## config.mk

```make
export PLATFORM = ihp-sg13g2
export DESIGN_NAME = shift194_ctrl
export DESIGN_NICKNAME = d
export VERILOG_FILES = /design/src/rtl/shift194_ctrl.sv
export SDC_FILE = /design/constraint.sdc
export NUM_CORES = 1
export LEC_CHECK = 0
export ABC_AREA = 0
export BUFFER_PORTS_ARGS = -buffer_cell sg13g2_buf_2
export CORE_AREA = 20 20 83 86
export CTS_CLUSTER_DIAMETER = 80
export DETAILED_ROUTE_END_ITERATION = 10
export DIE_AREA = 0 0 103 106
export GPL_ROUTABILITY_DRIVEN = 1
export PLACE_DENSITY = 0.72
export SYNTH_ARGS = -nofsm -noshare
export SYNTH_HDL_FRONTEND = slang
export SYNTH_SLANG_ARGS = --single-unit
```

## constraint.sdc

```tcl
create_clock -name clk -period 1.4 [get_ports clk]
set_input_delay 0.07 -clock clk [delete_from_list [all_inputs] [get_ports clk]]
set_output_delay 0.07 -clock clk [all_outputs]
set_load 0.01 [all_outputs]
```

## src/rtl/shift194_ctrl.sv

```systemverilog
// Command sequencer for a DM74LS194-style 4-bit universal shift register.
// Accepts clear/load/shift/rotate commands and drives the register's control pins.
module shift194_ctrl #(
    parameter int CNT_W = 3
) (
    input  logic             clk,
    input  logic             CR,
    input  logic             cmd_valid,
    output logic             cmd_ready,
    input  logic [2:0]       cmd_op,
    input  logic [3:0]       cmd_data,
    input  logic [CNT_W-1:0] cmd_cnt,
    input  logic             cmd_fill,
    input  logic [3:0]       q,
    output logic             reg_clr_n,
    output logic             S1,
    output logic             S0,
    output logic             SR,
    output logic             SL,
    output logic [3:0]       par,
    output logic             busy,
    output logic             done
);

    // Handshake: a command transfers on a rising edge where cmd_valid and
    // cmd_ready are both 1; cmd_ready is high only in IDLE, so cmd_* are
    // ignored while a command is running or completing.

    typedef enum logic [1:0] {
        IDLE = 2'd0,
        RUN  = 2'd1,
        DONE = 2'd2
    } state_t;

    localparam logic [2:0] OP_LOAD = 3'd1;
    localparam logic [2:0] OP_SHR  = 3'd2;
    localparam logic [2:0] OP_SHL  = 3'd3;
    localparam logic [2:0] OP_ROR  = 3'd4;
    localparam logic [2:0] OP_ROL  = 3'd5;
    localparam logic [2:0] OP_CLR  = 3'd6;

    state_t           state, state_nx;
    logic [CNT_W-1:0] count, count_nx;
    logic [2:0]       op_r, op_nx;
    logic             fill_r, fill_nx;
    logic [1:0]       mode_r, mode_nx;
    logic [3:0]       par_r, par_nx;
    logic             clr_n_r, clr_n_nx;

    always_ff @(posedge clk) begin
        if (!CR) begin
            state   <= IDLE;
            count   <= '0;
            op_r    <= 3'd0;
            fill_r  <= 1'b0;
            mode_r  <= 2'b00;
            par_r   <= 4'd0;
            clr_n_r <= 1'b1;
        end else begin
            state   <= state_nx;
            count   <= count_nx;
            op_r    <= op_nx;
            fill_r  <= fill_nx;
            mode_r  <= mode_nx;
            par_r   <= par_nx;
            clr_n_r <= clr_n_nx;
        end
    end

    always_comb begin
        state_nx = state;
        count_nx = count;
        op_nx    = op_r;
        fill_nx  = fill_r;
        mode_nx  = mode_r;
        par_nx   = par_r;
        clr_n_nx = clr_n_r;
        case (state)
            IDLE: begin
                if (cmd_valid) begin
                    op_nx    = cmd_op;
                    fill_nx  = cmd_fill;
                    state_nx = DONE;
                    case (cmd_op)
                        OP_LOAD: begin
                            state_nx = RUN;
                            count_nx = CNT_W'(1);
                            mode_nx  = 2'b11;
                            par_nx   = cmd_data;
                        end
                        OP_CLR: begin
                            state_nx = RUN;
                            count_nx = CNT_W'(1);
                            clr_n_nx = 1'b0;
                        end
                        OP_SHR, OP_ROR: begin
                            if (cmd_cnt != '0) begin
                                state_nx = RUN;
                                count_nx = cmd_cnt;
                                mode_nx  = 2'b01;
                            end
                        end
                        OP_SHL, OP_ROL: begin
                            if (cmd_cnt != '0) begin
                                state_nx = RUN;
                                count_nx = cmd_cnt;
                                mode_nx  = 2'b10;
                            end
                        end
                        default: state_nx = DONE;
                    endcase
                end
            end
            RUN: begin
                // Exiting at 1 means the count never wraps below zero.
                if (count == CNT_W'(1)) begin
                    state_nx = DONE;
                    count_nx = '0;
                    mode_nx  = 2'b00;
                    par_nx   = 4'd0;
                    clr_n_nx = 1'b1;
                end else begin
                    count_nx = count - CNT_W'(1);
                end
            end
            DONE:    state_nx = IDLE;
            default: state_nx = IDLE;
        endcase
    end

    // Rotates feed the register's own end bit straight back, so that path stays combinational.
    always_comb begin
        SR = 1'b0;
        SL = 1'b0;
        if (state == RUN) begin
            case (op_r)
                OP_SHR:  SR = fill_r;
                OP_ROR:  SR = q[0];
                OP_SHL:  SL = fill_r;
                OP_ROL:  SL = q[3];
                default: begin
                    SR = 1'b0;
                    SL = 1'b0;
                end
            endcase
        end
    end

    assign S1        = mode_r[1];
    assign S0        = mode_r[0];
    assign par       = par_r;
    assign reg_clr_n = clr_n_r;
    assign cmd_ready = (state == IDLE);
    assign busy      = (state == RUN);
    assign done      = (state == DONE);

endmodule
```

==> flow_summary.ini <==
[timing]
hold_viol_final = 0
rsz0062_at_grt = no
whs_ns = 0.0621
period_needed_ns = 1.17
skew_ns = 0.00537
relSlewSlack = 0.919
fin_crit_sh = 0.838
tightest_slew_ns = 0.204
setup_viol = 0
clock.fmax_mhz = 853
slew_violations = 0
drv_fanout = 0
setup_tns_ns = 0

[clock_tree]
post_cts_resize_count = 0
cts_setup_buffers = 0
clock_latency_ns = 0.18
cts_tree = built
clock_path_buffers = 2
numCtsBuffers = 5
cts-root-buf = buf_2
h-tree-depth = 2
clk_pin_slew_worst_paths_ns = 0.05
cts_hold_buf = 0
clock_sinks = 16

[worst_setup_path]
end_kind = output port
critical_path_class = flip-flop to output port
cp.required_ns = 1.33
cp_max_fo = 8
rr_startpoint = state[0]
startpoint_type = flip-flop
critPathLaunch = state[0]
worstPathArrival_ns = 1.10

[finish]
area_growth_syn_to_layout_pct = 18.4
stdcell_area_mm2 = 0.00215
antenna_cells = 0
fin_nets = 186
drive_gt1_frac = 0.217
stdcell_count = 166

[yosys]
syn_inst = 121
synth_seq_cells = 16
synth_compound_area_frac = 0.185
synthXorXnorAreaFrac = 0.0240
synthFlopType = dfrbpq_1
yosysSeqAreaShare = 0.432
synth_mux_area_frac = 0.0200
yosysTopAreaCell = dfrbpq_1
yosys.area_share.simple = 0.265
yosys-top-cells-area = dfrbpq_1 43%, a21oi_1 6.5%, nand2_1 6.0%
ys_types = 30
synth_comb_area_leader = simple AND/OR/NAND/NOR gates
synth_top_area_share = 0.432
ys_warn_count = 1
netlist_area_mm2 = 0.00181
avgSynthCellArea_um2 = 15.0

[floorplanning]
die_area_mm2 = 0.0109
taps = 0
fp.dieH_um = 106
core_mm2 = 0.00377
die_x_um = 103
pin_count = 30
rows = 16
start_util = 0.481

[place]
dp.final_hpwl_mm = 2.80
place_inst = 161
placed_cell_area_mm2 = 0.00210
place_congestion = 0.507
io_buffer_count = 27

[grt]
grt_pass1_wl_mm = 5.62
antenna_found_initial = 0
grt_overflow = 0
grt_pass1_vias = 938
grt_max_degree = 9
grt_use_total = 0.0483

[routing]
wl_mm = 3.48
drt-initial-drc-count = 42
drcViolationCount = 0
firstDrtPassIters = 4
wire_per_inst_um = 21.0
ant_nets = 0
vias = 891
vias_per_cell = 5.37

[run]
max-cap-violations = 0

[power]
total_power_mw = 1.05
power.density_mw_per_mm2 = 486
p_leak_nw = 106
vdd_drop_max_mv = 4.27

[min_path]
min_from = cmd_fill
hp-class = primary input to flip-flop

[status]
status = finished, final reports clean
metrics by stage:
step | setup slack (ns) | util
6_report | 0.227 | 0.569
5_1_grt | 0.128 | 0.569
4_1_cts | 0.202 | 0.569
3_5_place_dp | 0.289 | 0.557
3_3_place_gp | 0.306 | 0.557
2_1_floorplan | 0.389 | -
flip-flops by register name (all words and copies together) (netlist names):
register / flops
par: 4
count: 3
op_r: 3
mode_r: 2
state: 2
fill_r: 1
reg_clr_n: 1
area by class of cell:
cell class	instances	area [um2]
fillers	232	1630
multi-input cells	92	896
flip-flops and latches	16	784
repair buffers	31	274
tie cells	16	116
clock buffers	5	45.4
inverters	6	32.7
where the power goes:
| group | switching [mW] | total [mW] | internal (mW) |
|---|---|---|---|
| logic | 0.104 | 0.192 | 0.0872 |
| clock network | 0.0986 | 0.169 | 0.0706 |
| registers | 0.0200 | 0.684 | 0.664 |
| total | 0.223 | 1.05 | 0.822 |
synth_stat cells (2+ instances only):
master    number
a21o_1         2
a21oi_1       13
a221oi_1       3
a22oi_1        4
and2_1         2
and3_1         2
buf_1          2
buf_8          3
dfrbpq_1      16
inv_1          6
mux2_1         2
nand2_1       15
nand2b_1      10
nand3_1        5
nor2_1         5
nor2b_1        5
nor3_1         3
o21ai_1       10
xnor2_1        2
cells in the final DEF (no fill, tap or decap):
cell type | Yosys | routed
mux2_1 | 2 | 2
a21oi_1 | 13 | 13
nand3_1 | 5 | 5
nand2_1 | 15 | 15
and3_1 | 2 | 2
or2_1 | 1 | 1
a221oi_1 | 3 | 3
nand4_1 | 1 | 1
inv_1 | 6 | 6
nor3_1 | 3 | 3
nand3b_1 | 1 | 1
or2_2 | 1 | 1
o21ai_1 | 10 | 10
nor2b_1 | 5 | 5
tiehi | 1 | 16
a21oi_2 | 1 | 1
buf_1 | 2 | 4
nor2_2 | 1 | 1
a22oi_1 | 4 | 4
and2_1 | 2 | 2
dfrbpq_1 | 16 | 16
nand2b_1 | 10 | 10
a21o_1 | 2 | 2
buf_2 | 1 | 32
xnor2_1 | 2 | 2
nor2_1 | 5 | 5
xor2_1 | 1 | 1
nor3_2 | 1 | 1
or3_1 | 1 | 1
cells by family (layout without fill, tap and decap cells):
| group | after synthesis | after routing |
|---|---|---|
| flip-flops | 16 | 16 |
| AO/OA/AOI/OAI | 33 | 33 |
| buffers and inverters | 12 | 42 |
| other | 1 | 16 |
| multiplexers | 2 | 2 |
| XOR/XNOR | 3 | 3 |
| AND/OR/NAND/NOR | 54 | 54 |
critical path, cell delays in order (launching register included):
cell	delay, ns
dfrbpq_1	0.27
nand2b_1	0.23
buf_1	0.18
nor3_1	0.13
buf_2	0.11
layer usage:
| layer | part of all wire | GRT usage | vias up | routed length (um) |
|---|---|---|---|---|
| Metal5 | 0 | 0 | - | 0 |
| Metal2 | 0.54 | 0.122 | 383 | 1890 |
| Metal3 | 0.44 | 0.0777 | 7 | 1550 |
| Metal1 | - | - | 501 | - |
| Metal4 | 0.011 | 0 | 0 | 39 |
worst paths after layout:
kind	end	slack [ns]	cells after the start
worst max-delay path	SL	0.23	4
worst min-delay path	fill_r	0.06	3
worst max register to register	mode_r[1]	0.27	5
worst min register to register	par[1]	0.31	2
No activity file was read; power rests on OpenSTA's default activity.
